`src/rtl/nested_int_ctrl.sv`:
```
// nested_int_ctrl: fixed-priority interrupt controller with per-source mask, level/edge capture
// and an EPC stack that lets a higher-priority source preempt a running handler.
module nested_int_ctrl #(
  parameter int                 NUM_SRC   = 3,
  parameter int                 EPC_DEPTH = 4,
  parameter logic [NUM_SRC-1:0] EDGE_MASK = {NUM_SRC{1'b0}},
  parameter int                 ID_W      = $clog2(NUM_SRC+1),
  localparam int                DEPTH_W   = $clog2(EPC_DEPTH+1)
) (
  input  logic               clk,
  input  logic               rst_n,
  input  logic               en,
  input  logic [NUM_SRC-1:0] int_src,
  input  logic               ie_w_en,
  input  logic               ie_w_data,
  input  logic               mask_w_en,
  input  logic [NUM_SRC-1:0] mask_w_data,
  input  logic               pend_clr_en,
  input  logic [NUM_SRC-1:0] pend_clr_mask,
  input  logic               int_ack,
  input  logic [31:0]        epc_w_data,
  input  logic               eret,
  output logic               int_req,
  output logic [ID_W-1:0]    int_id,
  output logic [31:0]        epc,
  output logic [NUM_SRC-1:0] pending,
  output logic [NUM_SRC-1:0] in_service,
  output logic [NUM_SRC-1:0] mask,
  output logic               ie,
  output logic [DEPTH_W-1:0] depth,
  output logic               err
);

  logic [NUM_SRC-1:0] edge_q;
  logic [NUM_SRC-1:0] set_vec;
  logic [NUM_SRC-1:0] clr_vec;
  logic [NUM_SRC-1:0] ack_vec;
  logic [NUM_SRC-1:0] eret_vec;
  logic [31:0]        stack_q [EPC_DEPTH];
  logic [ID_W-1:0]    cur_id;
  logic               ack_ok;
  logic               eret_ok;
  logic               proto_err;

  // Later loop iterations overwrite earlier ones, so the highest index wins.
  always_comb begin
    int_id = '0;
    cur_id = '0;
    for (int i = 0; i < NUM_SRC; i++) begin
      if (pending[i] && mask[i]) int_id = ID_W'(i+1);
      if (in_service[i])         cur_id = ID_W'(i+1);
    end
  end

  assign int_req = ie && (int_id != '0) && (int_id > cur_id) &&
                   (depth < DEPTH_W'(EPC_DEPTH));

  always_comb begin
    epc = '0;
    for (int i = 0; i < EPC_DEPTH; i++) begin
      if (depth == DEPTH_W'(i+1)) epc = stack_q[i];
    end
  end

  always_comb begin
    set_vec  = '0;
    ack_vec  = '0;
    eret_vec = '0;
    for (int i = 0; i < NUM_SRC; i++) begin
      set_vec[i]  = EDGE_MASK[i] ? (int_src[i] & ~edge_q[i]) : int_src[i];
      ack_vec[i]  = (int_id == ID_W'(i+1));
      eret_vec[i] = (cur_id == ID_W'(i+1));
    end
  end

  assign ack_ok    = int_ack & ~eret & int_req;
  assign eret_ok   = eret & ~int_ack & (depth != '0);
  assign proto_err = (int_ack & eret) | (int_ack & ~int_req) | (eret & (depth == '0));
  // A new capture is OR-ed in after clearing, so set beats clear on the same bit.
  assign clr_vec   = (pend_clr_en ? pend_clr_mask : '0) | (ack_ok ? ack_vec : '0);

  always_ff @(negedge clk or negedge rst_n) begin
    if (!rst_n) begin
      edge_q     <= '0;
      pending    <= '0;
      in_service <= '0;
      mask       <= '0;
      ie         <= 1'b0;
      depth      <= '0;
      err        <= 1'b0;
      for (int i = 0; i < EPC_DEPTH; i++) stack_q[i] <= '0;
    end else if (en) begin
      edge_q  <= int_src;
      pending <= (pending & ~clr_vec) | set_vec;
      if (mask_w_en) mask <= mask_w_data;
      if (ie_w_en)     ie <= ie_w_data;
      else if (ack_ok) ie <= 1'b0;
      if (proto_err) err <= 1'b1;
      if (ack_ok) begin
        in_service <= in_service | ack_vec;
        depth      <= depth + DEPTH_W'(1);
        for (int i = 0; i < EPC_DEPTH; i++) begin
          if (depth == DEPTH_W'(i)) stack_q[i] <= epc_w_data;
        end
      end else if (eret_ok) begin
        in_service <= in_service & ~eret_vec;
        depth      <= depth - DEPTH_W'(1);
      end
    end
  end

endmodule
```
`config.mk`:
```
export PLATFORM = asap7
export DESIGN_NAME = nested_int_ctrl
export DESIGN_NICKNAME = d
export VERILOG_FILES = /design/src/rtl/nested_int_ctrl.sv
export SDC_FILE = /design/constraint.sdc
export NUM_CORES = 1
export LEC_CHECK = 0
export BUFFER_PORTS_ARGS = -buffer_cell BUFx4_ASAP7_75t_R
export CAP_MARGIN = 20
export CORE_ASPECT_RATIO = 0.7
export CORE_MARGIN = 1.2
export CORE_UTILIZATION = 60
export CORNER = BC
export CTS_CLUSTER_DIAMETER = 15
export CTS_CLUSTER_SIZE = 12
export DETAILED_ROUTE_END_ITERATION = 8
export PLACE_DENSITY_LB_ADDON = 0.3
export SLEW_MARGIN = 40
export SYNTH_ARGS = -nofsm -noshare
export SYNTH_HDL_FRONTEND = slang
export SYNTH_SLANG_ARGS = --single-unit
```
`constraint.sdc`:
```
# times in ps, capacitances in fF
create_clock -name clk -period 391 [get_ports clk]
set_clock_uncertainty 5 [all_clocks]
set_input_delay 19.55 -clock clk [delete_from_list [all_inputs] [get_ports clk]]
set_output_delay 19.55 -clock clk [all_outputs]
set_load 1 [all_outputs]
```
Yosys cells after proc, flatten, opt, wreduce, memory -nomap -nowiden
Index checks and enable logic that the tools add are counted.

Flip-flop bits (word level): 142. Output and inout bits: 49.

$add $sub $neg: 2. $lt $le $gt $ge: 2. Equality and inequality tests: 10. Mux-type cells: 18. Bitwise gates (word level): 19. Reductions and logical operators: 19.

Operators by type and width (number): two-way mux 32 bit (4); two-way mux 3 bit (6); AND reduction 3 bit (4); OR 3 bit (3); == test 2 bit, second input constant (4); two-way mux 2 bit (4); AND reduction 2 bit (4); bitwise AND 1 bit (7); bitwise AND 3 bit (2); == test 3 x 2 -> 1 bit, second input constant (2); logical AND 1 bit (6); inverter 3 bit (2); nonzero test 2 bit (3); == test 2 x 1 -> 1 bit, second input constant (2); two-way mux 1 bit (4); adder 3 x 1 -> 3 bit, second input constant (1); == test 3 x 1 -> 1 bit, second input constant (1); == test 3 bit, second input constant (1); logical NOT 3 bit (1); less-than comparator 3 bit, second input constant (1); inverter 1 bit (3); nonzero test 3 bit (1); subtractor 3 x 1 -> 3 bit, second input constant (1); greater-than comparator 2 bit (1); OR 1 bit (2).

Longest topological paths before layout
Gate-level depths: netlist of run 1.

Depth in word-level cells: 14. Gate-level depth with buffers: 8. Mapped depth without buffers: 5.

==> results of run 1 <==
==> power groups by stage <==
stage / combinational, W / clock (W) / sequential (W)
6_report: 0.00122 / 0.000878 / 0.00110
5_1_grt: 0.00127 / 0.000921 / 0.00111
4_1_cts: 0.00119 / 0.000869 / 0.00109
3_5_place_dp: 0.00110 / 0.000109 / 0.00110
3_3_place_gp: 0.00109 / 0.000109 / 0.00110
2_1_floorplan: 0.000749 / 0.000109 / 0.00107
==> per-layer routing <==
metal	GRT usage (%)	vias up	part of all wire [%]
M3	24.4	1100	48
M4	6.45	182	18
M6	0	2	0
M7	0	-	0
M1	-	3286	-
M2	28.9	4976	30
M5	4.63	2	4.0
==> flip-flops by register name (all words and copies together) (netlist names) <==
register and cells:
mask 3, depth 3, pending 3, in_service 3
ie 1, err 1, stack_q 128
==> cell families (layout without fill, tap and decap cells) <==
logic type,count (synthesis),in the layout,share of synthesized area (%)
AND/OR/NAND/NOR,180,180,15.8
buffers and inverters,192,456,12.1
AO/OA/AOI/OAI,220,220,24.4
XOR/XNOR,2,2,0.295
flip-flops,142,142,47.3
other,1,142,0.0385
==> what timing repair did <==
action / in CTS / in global routing
gates resized for setup: 65 / 9
pin swaps: 34 / 32
setup buffers: 17 / 6
endpoints found under the setup margin: 35 / 38
cloned: 5 / 0
==> per-stage QoR <==
step | TNS [ps] | worst slack (ps) | util [%] | total power, W | std cells
5_1_grt | -2525 | -78.1 | 78.5 | 0.00330 | 1226
6_report | -2350 | -74.2 | 78.5 | 0.00320 | 1226
3_3_place_gp | 0 | 0.319 | 69.3 | 0.00230 | 1027
3_5_place_dp | -1.26 | -0.726 | 69.3 | 0.00231 | 1027
4_1_cts | -2188 | -68.4 | 78.1 | 0.00315 | 1222
2_1_floorplan | 0 | 0.00513 | - | 0.00193 | 878
==> worst min path at each step <==
| stage | end | slack (ps) | depth (start not counted) | from |
|---|---|---|---|---|
| floorplan | stack_q[100] | 33 | 1 | stack_q[100] |
| global placement | stack_q[114] | 34 | 1 | stack_q[114] |
| detailed placement | stack_q[114] | 34 | 1 | stack_q[114] |
| CTS | stack_q[114] | 34 | 1 | stack_q[114] |
| global route | stack_q[121] | 35 | 1 | stack_q[121] |
| finish | stack_q[85] | 34 | 1 | stack_q[85] |
==> critical path, cell delays in order (launching register included) <==
cell and delay, ps:
DFFASRHQNx1 54, INVx2 11, OR3x2 37, BUFx6f 21, OAI22x1 11, AO221x1 21, BUFx4f 14
==> synthesized netlist by cell type (3+ instances only) <==
| cell | instances | area, um2 |
|---|---|---|
| AND2x2 | 8 | 0.700 |
| AO32x1 | 3 | 0.350 |
| DFFASRHQNx1 | 142 | 53.8 |
| AOI21x1 | 128 | 14.9 |
| AND3x1 | 7 | 0.612 |
| BUFx12f | 7 | 1.84 |
| OAI22x1 | 33 | 4.81 |
| NAND2x1 | 14 | 1.22 |
| BUFx6f | 22 | 3.21 |
| AO21x1 | 3 | 0.262 |
| OR2x2 | 3 | 0.262 |
| NOR2x1 | 7 | 0.612 |
| AND4x1 | 132 | 13.5 |
| AO31x2 | 3 | 0.700 |
| INVx1 | 113 | 4.94 |
| OR4x1 | 4 | 0.408 |
| BUFx3 | 10 | 0.875 |
| AO221x1 | 33 | 4.81 |
| BUFx2 | 38 | 2.77 |
| OA21x2 | 9 | 0.919 |
| OAI21x1 | 3 | 0.350 |
==> final cells by class <==
cell class | instances | area, um2 | share of cell area, %
clock buffers | 21 | 4.71 | 3.23
clock inverters | 153 | 8.37 | 5.74
inverters | 114 | 5.03 | 3.45
multi-input cells | 402 | 46.6 | 32.0
flip-flops and latches | 142 | 53.8 | 36.9
well taps | 84 | 2.45 | 1.68
tie cells | 142 | 6.21 | 4.26
repair buffers | 168 | 18.6 | 12.7
==> impl_results.md, run 1 <==
- Outcome: complete, but fails checks
- Failing checks: setup timing
- Syn_area_per_cell: 0.154 um2
- Crit path kind: flop to output pin
- CP Data Arrival Time: ~440 ps
- RR Endpoint: stack_q[38]
- Design area: 146 um2
- CTS buffer count: 17
- H-tree Lvls: 4
- Number of global-route vias before repair: between 9,000 and 10,000
- Most common cell after layout, fill and taps aside: INVx1
- First-pass iteration count of the detailed router: 4
- HP Class: flop to flop
- Maxcap violations: 0
- P_leak: between 70 and 80 nW
- DRT antenna net count: 0
- R2R cell count: 8
- Placeable core region: roughly 190 um2
- Die width: 18.9 um
- Main synth FF type: DFFASRHQNx1
- Slew margin rel.: 66.9%
- Fill cells: 859
- Initial cell density of the core: 61.3%
- P_sw: 0.00124 W
- CP Launch Point: depth[0]
- M3 WL: 1370 um
- Routability cong.: 0.583
- Actual slew at the worst max-slew pin: 106 ps
- Diode count: 0
- Worst Setup Start Kind: flop
- CP max FO: 6
- Largest net degree at the start of global routing: 140
- Clock transition at path regs: 8 ps
- # DRC: 0
- Hpwl dp: 1690 um
- Via count: 9,548
- Final hold slack: between 30 and 40 ps
- Crit Reg-Reg Startpoint: pending[1]
- Seq cells post-synth: 142
- Routed wl M4: 516 um
- Vias per inst: slightly below 8
- Total GRT Usage: 13.0%
- Most frequent cells in the layout: INVx1, DFFASRHQNx1, TIEHIx1, AND4x1, AOI21x1
- DIE AREA: 262 um2
- Area grow syn2layout: 28.1%
- Final slew viol count: 0
- Cells after synthesis: 737
- CP Data Required Time: 366 ps
- Ratio of cells with drive above 1 in the final layout: 20.7%
- CTS Sinks: 142
- Sw frac: 38.7%
- Pint: about 0.002 W
- CTS root buf: BUFx4
- Maximum vdd drop: 13.3 mV
- Ports: around 100
- Core Rows: 42
- Port Buffers: 98
- Final setup fails: 36
- Clock share of power: 27.5%
- Pwr dens: about 22,000 mW/mm2
- Worst setup endpoint: epc[7]
- Hold buffer count at CTS: 0
- Mapped cell area: 114 um2
- CTS tree: built
- Post-synthesis sequential area ratio: 47.3%
- Initial DRC count: 285
- Synth cell types: 33
- Clk buf depth: 2
- Combinational group share of total power: between 30% and 40%
- Final Hold Viols: 0
- Seq pwr share: 34.4%
- Routed wire length per instance: 2.35 um
- Worst setup EP type: output pin
- RSZ-0062 raised after global routing: yes
- Die height: 13.9 um
- Worst Setup Slack, final: -74.2 ps
- Grt total ovfl: 0
- Dpl cell area: 129 um2
- Ys async rst share: 100%
- Nets: approximately 1,200
- First-pass GRT wire length: 4430 um
- M2 wire length: 871 um
- R2r setup slk: 89 ps
- Syn. warnings: 1
- WL final: 2880 um
- Worst-Skew Late Latency: 73 ps
Power figures use the tool's default switching activity.
==> run 2, diff against run 1 <==
--- a/config.mk
+++ b/config.mk
@@ -17,2 +17,3 @@
 export PLACE_DENSITY_LB_ADDON = 0.3
+export REMOVE_ABC_BUFFERS = 1
 export SLEW_MARGIN = 40
==> constraint.sdc (replaced) <==
# times in ps, capacitances in fF
create_clock -name clk -period 391 [get_ports clk]
set_clock_uncertainty 5 [all_clocks]
set_input_delay 78.2 -clock clk [delete_from_list [all_inputs] [get_ports clk]]
set_output_delay 78.2 -clock clk [all_outputs]
set_load 1 [all_outputs]
==> impl_results.md, run 2 (same netlist as run 1, synthesis figures left out) <==
- Placed Cells: 1,062 (+3.4%)
- Clk buf depth: 2 (unchanged)
- Die height: 13.9 um (unchanged)
- Sw frac: 37.1% (-1.5 points)
- Die width: 18.9 um (unchanged)
- CTS root buf: BUFx4
- HP Class: flop to flop
- Routed wire length per instance: 2.35 um (+0.17%)
- Maximum vdd drop: 16.8 mV (+26%)
- Core Rows: 42 (unchanged)
- Maxcap violations: 0 (unchanged)
- Slew margin rel.: 45.9% (-21 points)
- Grt total ovfl: 0 (unchanged)
- Via count: 9,712 (+1.7%)
- Final setup fails: 49 (+36%)
- Largest net degree at the start of global routing: 83 (-41%)
- Hpwl dp: 1770 um (+4.4%)
- Ports: 99 (unchanged)
- Vias per inst: 7.76 (-0.39%)
- Combinational group share of total power: 38.0% (about the same)
- Actual slew at the worst max-slew pin: 173 ps (+67.3 ps)
- Port Buffers: 98 (unchanged)
- Ratio of cells with drive above 1 in the final layout: 23.1% (+2.5 points)
- Final slew viol count: 0 (unchanged)
- Final std cells w/o fill: 1,252 (+2.1%)
- Worst Setup Start Kind: flop
- Diode count: 0 (unchanged)
- CTS tree: built
- Worst Setup Slack, final: -127 ps (-52.4 ps)
- Routability cong.: 0.562 (-3.6%)
- Clock share of power: 29.4% (+1.9 points)
- Total GRT Usage: 13.4% (+0.40 points)
- P_sw: 0.00125 W (+1.3%)
- CP Data Required Time: 308 ps (-59 ps)
- Pint: 0.00212 W (+8.2%)
- Hold buffer count at CTS: 0 (unchanged)
- RSZ-0062 raised after global routing: yes
- # DRC: 0 (unchanged)
- CP Data Arrival Time: 434 ps (-6 ps)
- Final hold slack: 34.1 ps (-0.0980 ps)
- DRT antenna net count: 0 (unchanged)
- First-pass GRT wire length: 4560 um (+3.0%)
- Number of global-route vias before repair: 9,183 (+1.8%)
- DIE AREA: 262 um2 (unchanged)
- Crit path kind: flop to output pin
- Nets: 1,205 (+2.2%)
- H-tree Lvls: 4 (unchanged)
- CTS buffer count: 17 (unchanged)
- Reg with most FFs: stack_q
- Worst setup EP type: output pin
- Most common cell after layout, fill and taps aside: INVx1
- Seq pwr share: 32.6% (-1.8 points)
- Placeable core region: 186 um2 (unchanged)
- Largest register FFs: 128 (unchanged)
- Clock transition at path regs: 8 ps (about the same)
- Area grow syn2layout: 31.7%
- Most frequent cells in the layout: INVx1, DFFASRHQNx1, TIEHIx1, AND4x1, AOI21x1
- Final Hold Viols: 0 (unchanged)
- CTS Sinks: 142 (unchanged)
- Pwr dens: 22,500 mW/mm2 (+2.7%)
- WL final: 2940 um (+2.3%)
- Worst-Skew Late Latency: 72 ps (about the same)
- Failing checks: setup timing
- Outcome: complete, but fails checks
- CP max FO: 11 (+5)
- Initial DRC count: 301 (+5.6%)
- First-pass iteration count of the detailed router: 4 (unchanged)
- P_leak: 83.6 nW (+5.6%)
- Initial cell density of the core: 61.3% (unchanged)
[run 2: cell count changes in the layout (fill, tap and decap cells not counted), sizes merged]
cell     previous run  this run
INV               262       261
CKINVDC             5         3
BUF               189       218
[run 2: final cells by class]
class / count / area, um2
multi-input combinational: 402 / 46.5
tie: 142 / 6.21
timing repair buffer: 194 / 21.8
sequential: 142 / 53.8
tap: 84 / 2.45
inverter: 114 / 5.15
fill: 765 / 35.8
clock inverter: 150 / 7.65
clock buffer: 24 / 6.23
[run 2: stage by stage]
stage | util [%] | setup slack, ps | setup TNS (ps) | instance area, um2 | power, W
6_report | 80.7 | -127 | -4778 | 150 | 0.00337
3_5_place_dp | 71.4 | -55.9 | -6308 | 133 | 0.00238
4_1_cts | 80.2 | -123 | -4649 | 149 | 0.00331
3_3_place_gp | 71.4 | -53.6 | -6133 | 133 | 0.00237
2_1_floorplan | - | -154 | -14088 | 111 | 0.00187
5_1_grt | 80.7 | -135 | -5145 | 150 | 0.00348
[run 2: timing repair]
item	in CTS	in global routing
gates cloned	0	4
setup buffers	16	6
setup endpoints to repair	49	49
pin swaps	6	6
gates resized for setup	64	24
[run 2: path summary, 6_finish.rpt]
| path | slack (ps) | startpoint | to | cells after the start |
|---|---|---|---|---|
| worst max-delay path | -127 | depth[1] | epc[15] | 6 |
| worst max register to register | 81 | mask[1] | stack_q[111] | 7 |
| worst min register to register | 34 | stack_q[113] | stack_q[113] | 1 |
| max in group asynchronous | 124 | rst_n | stack_q[2] | 2 |
| min in group asynchronous | 203 | rst_n | in_service[0] | 1 |
| worst min-delay path | 34 | stack_q[113] | stack_q[113] | 1 |
[run 2: power by group through the flow]
stage | Sequential, W | Combinational, W | Clock, W
final | 0.00110 | 0.00128 | 0.000991
after global routing | 0.00111 | 0.00133 | 0.00104
after CTS | 0.00110 | 0.00124 | 0.000983
after detailed placement | 0.00110 | 0.00117 | 0.000109
after global placement | 0.00110 | 0.00116 | 0.000109
after floorplan | 0.00109 | 0.000673 | 0.000109
[run 2: critical path: stages (launching register included)]
cell         delay [ps]
DFFASRHQNx1          49
INVx1                12
OR3x2                32
BUFx6f               20
OAI22x1              14
AO221x1              21
BUFx4f               14
[run 2: routing by layer]
| metal | routed length [um] | global-route usage [%] |
|---|---|---|
| M6 | 0 | 0 |
| M4 | 539 | 6.23 |
| M2 | 851 | 29.1 |
| M5 | 121 | 4.32 |
| M7 | 0 | 0 |
| M3 | 1430 | 26.4 |
==> run 3, diff against run 2 <==
--- a/config.mk
+++ b/config.mk
@@ -8,3 +8,3 @@
 export BUFFER_PORTS_ARGS = -buffer_cell BUFx4_ASAP7_75t_R
-export CAP_MARGIN = 20
+export CAP_MARGIN = 25
 export CORE_ASPECT_RATIO = 0.7
==> constraint.sdc (replaced) <==
# times in ps, capacitances in fF
create_clock -name clk -period 391 [get_ports clk]
set_clock_uncertainty 5 [all_clocks]
set_input_delay 0 -clock clk [delete_from_list [all_inputs] [get_ports clk]]
set_output_delay 0 -clock clk [all_outputs]
set_load 1 [all_outputs]
==> impl_results.md, run 3 (same netlist as run 1, synthesis figures left out) <==
- CP delay by family, top: buffers and inverters
- Vias per inst: 7.65 (-1.4%)
- Pwr dens: 22,400 mW/mm2 (-0.53%)
- Final std cells w/o fill: 1,208 (-3.5%)
- Routability cong.: 0.561 (-0.25%)
- CTS root buf: BUFx4
- H-tree Lvls: 4 (unchanged)
- CTS Sinks: 142 (unchanged)
- Placeable core region: 186 um2 (unchanged)
- DRT antenna net count: 0 (unchanged)
- Most common cell after layout, fill and taps aside: INVx1
- Initial DRC count: 271 (-10%)
- Maxcap violations: 0 (unchanged)
- Total power: 0.00323 W (-4.3%)
- # DRC: 0 (unchanged)
- Final Util: 77.7% (-3.1 points)
- Largest net degree at the start of global routing: 140 (+69%)
- CP max FO: 11 (unchanged)
- Nets: 1,161 (-3.7%)
- HP Class: flop to flop
- Number of global-route vias before repair: 8,660 (-5.7%)
- CP Data Arrival Time: 436 ps (+2 ps)
- Port Buffers: 98 (unchanged)
- DIE AREA: 262 um2 (unchanged)
- Final slew viol count: 0 (unchanged)
- Worst-path cell chain: BUFx3 -> OR3x2 -> BUFx6f -> OAI22x1 -> AO221x1 -> BUFx4f
- First-pass GRT wire length: 4270 um (-6.4%)
- Final setup fails: 34 (-31%)
- Hpwl dp: 1540 um (-13%)
- CTS tree: built
- RSZ-0062 raised after global routing: yes
- Via count: 9,239 (-4.9%)
- WL final: 2740 um (-7.0%)
- Initial cell density of the core: 61.3% (unchanged)
- Worst-Skew Late Latency: 72 ps (about the same)
- CP peak stage delay: 48 ps (about the same)
- Core Rows: 42 (unchanged)
- Die height: 13.9 um (unchanged)
- Grt total ovfl: 0 (unchanged)
- Worst setup EP type: output pin
- Largest register FFs: 128 (unchanged)
- Worst Setup Slack, final: -50.4 ps (+76.3 ps)
- Slew margin rel.: 25.7% (-20 points)
- Hold buffer count at CTS: 0 (unchanged)
- Failing checks: setup timing
- First-pass iteration count of the detailed router: 4 (unchanged)
- CTS buffer count: 17 (unchanged)
- Clock transition at path regs: 8 ps (about the same)
- Reg with most FFs: stack_q
- Slowest-stage cell, CP: DFFASRHQNx1
- Actual slew at the worst max-slew pin: 238 ps (+64.9 ps)
- CP Data Required Time: 386 ps (+78 ps)
- Buf+Inv Stages, Crit Path: 3 (unchanged)
- Routed wire length per instance: 2.26 um (-3.6%)
- Outcome: complete, but fails checks
- Clk buf depth: 2 (unchanged)
- Placed Cells: 1,009 (-5.0%)
- Die width: 18.9 um (unchanged)
- Diode count: 0 (unchanged)
- Most frequent cells in the layout: INVx1, DFFASRHQNx1, TIEHIx1, AND4x1, AOI21x1
- Maximum vdd drop: 15.2 mV (-9.7%)
- Ratio of cells with drive above 1 in the final layout: 19.5% (-3.6 points)
- Worst Setup Start Kind: flop
- P_leak: 77.0 nW (-7.9%)
- Ports: 99 (unchanged)
- Area grow syn2layout: 26.7%
- Crit path kind: flop to output pin
- Final Hold Viols: 0 (unchanged)
- Total GRT Usage: 12.5% (-0.90 points)
[run 3: changes by cell type in the layout (fill, tap and decap cells not counted), moves of 3 or more]
cell,delta
BUFx6f,-30
BUFx3,-26
BUFx4,+11
INVx1,+7
INVx2,-6
BUFx12f,+3
[run 3: through the flow]
step | area, um2 | setup WS [ps] | hold WS [ps] | TNS [ps]
2_1_floorplan | 111 | -75.8 | 33.1 | -1457
3_3_place_gp | 127 | 17.4 | 34.0 | 0
3_5_place_dp | 127 | 16.5 | 34.4 | 0
4_1_cts | 143 | -47.2 | 34.5 | -1456
5_1_grt | 144 | -56.4 | 35.0 | -1720
6_report | 144 | -50.4 | 34.0 | -1495
[run 3: power by group]
part | switching, W | internal [W] | total [W] | leakage (nW)
clock | 0.000427 | 0.000493 | 0.000919 | 8.35
sequential | 0.000212 | 0.000888 | 0.00110 | 18.0
combinational | 0.000580 | 0.000628 | 0.00121 | 50.6
total | 0.00122 | 0.00201 | 0.00323 | 77.0
[run 3: routing by layer]
| metal | wire length (um) | track usage (%) |
|---|---|---|
| M2 | 842 | 28.9 |
| M3 | 1290 | 22.7 |
| M4 | 493 | 5.85 |
| M5 | 105 | 4.62 |
| M6 | 0 | 0 |
| M7 | 0 | 0 |
[run 3: path summary, 6_finish.rpt]
kind,cells past startpoint,end,start,slack [ps]
min reg2reg,1,stack_q[69],stack_q[69],34
min in group asynchronous,1,stack_q[123],rst_n,133
max reg2reg,7,depth[1],pending[1],94
min,1,stack_q[69],stack_q[69],34
max in group asynchronous,2,stack_q[86],rst_n,164
max,6,epc[26],depth[1],-50
[run 3: cell type report]
| type | instances | area [um2] |
|---|---|---|
| flip-flops and latches | 142 | 53.8 |
| multi-input cells | 402 | 46.6 |
| fillers | 865 | 41.5 |
| repair buffers | 150 | 16.7 |
| clock inverters | 152 | 7.83 |
| tie cells | 142 | 6.21 |
| clock buffers | 22 | 5.35 |
| inverters | 114 | 5.03 |
| well taps | 84 | 2.45 |
[run 3: what timing repair did]
action                     4_1_cts  5_1_grt
pin swaps                       15       10
gates cloned                     4        1
setup buffers                   14        9
setup endpoints to repair       34       34
gates resized for setup         68        5
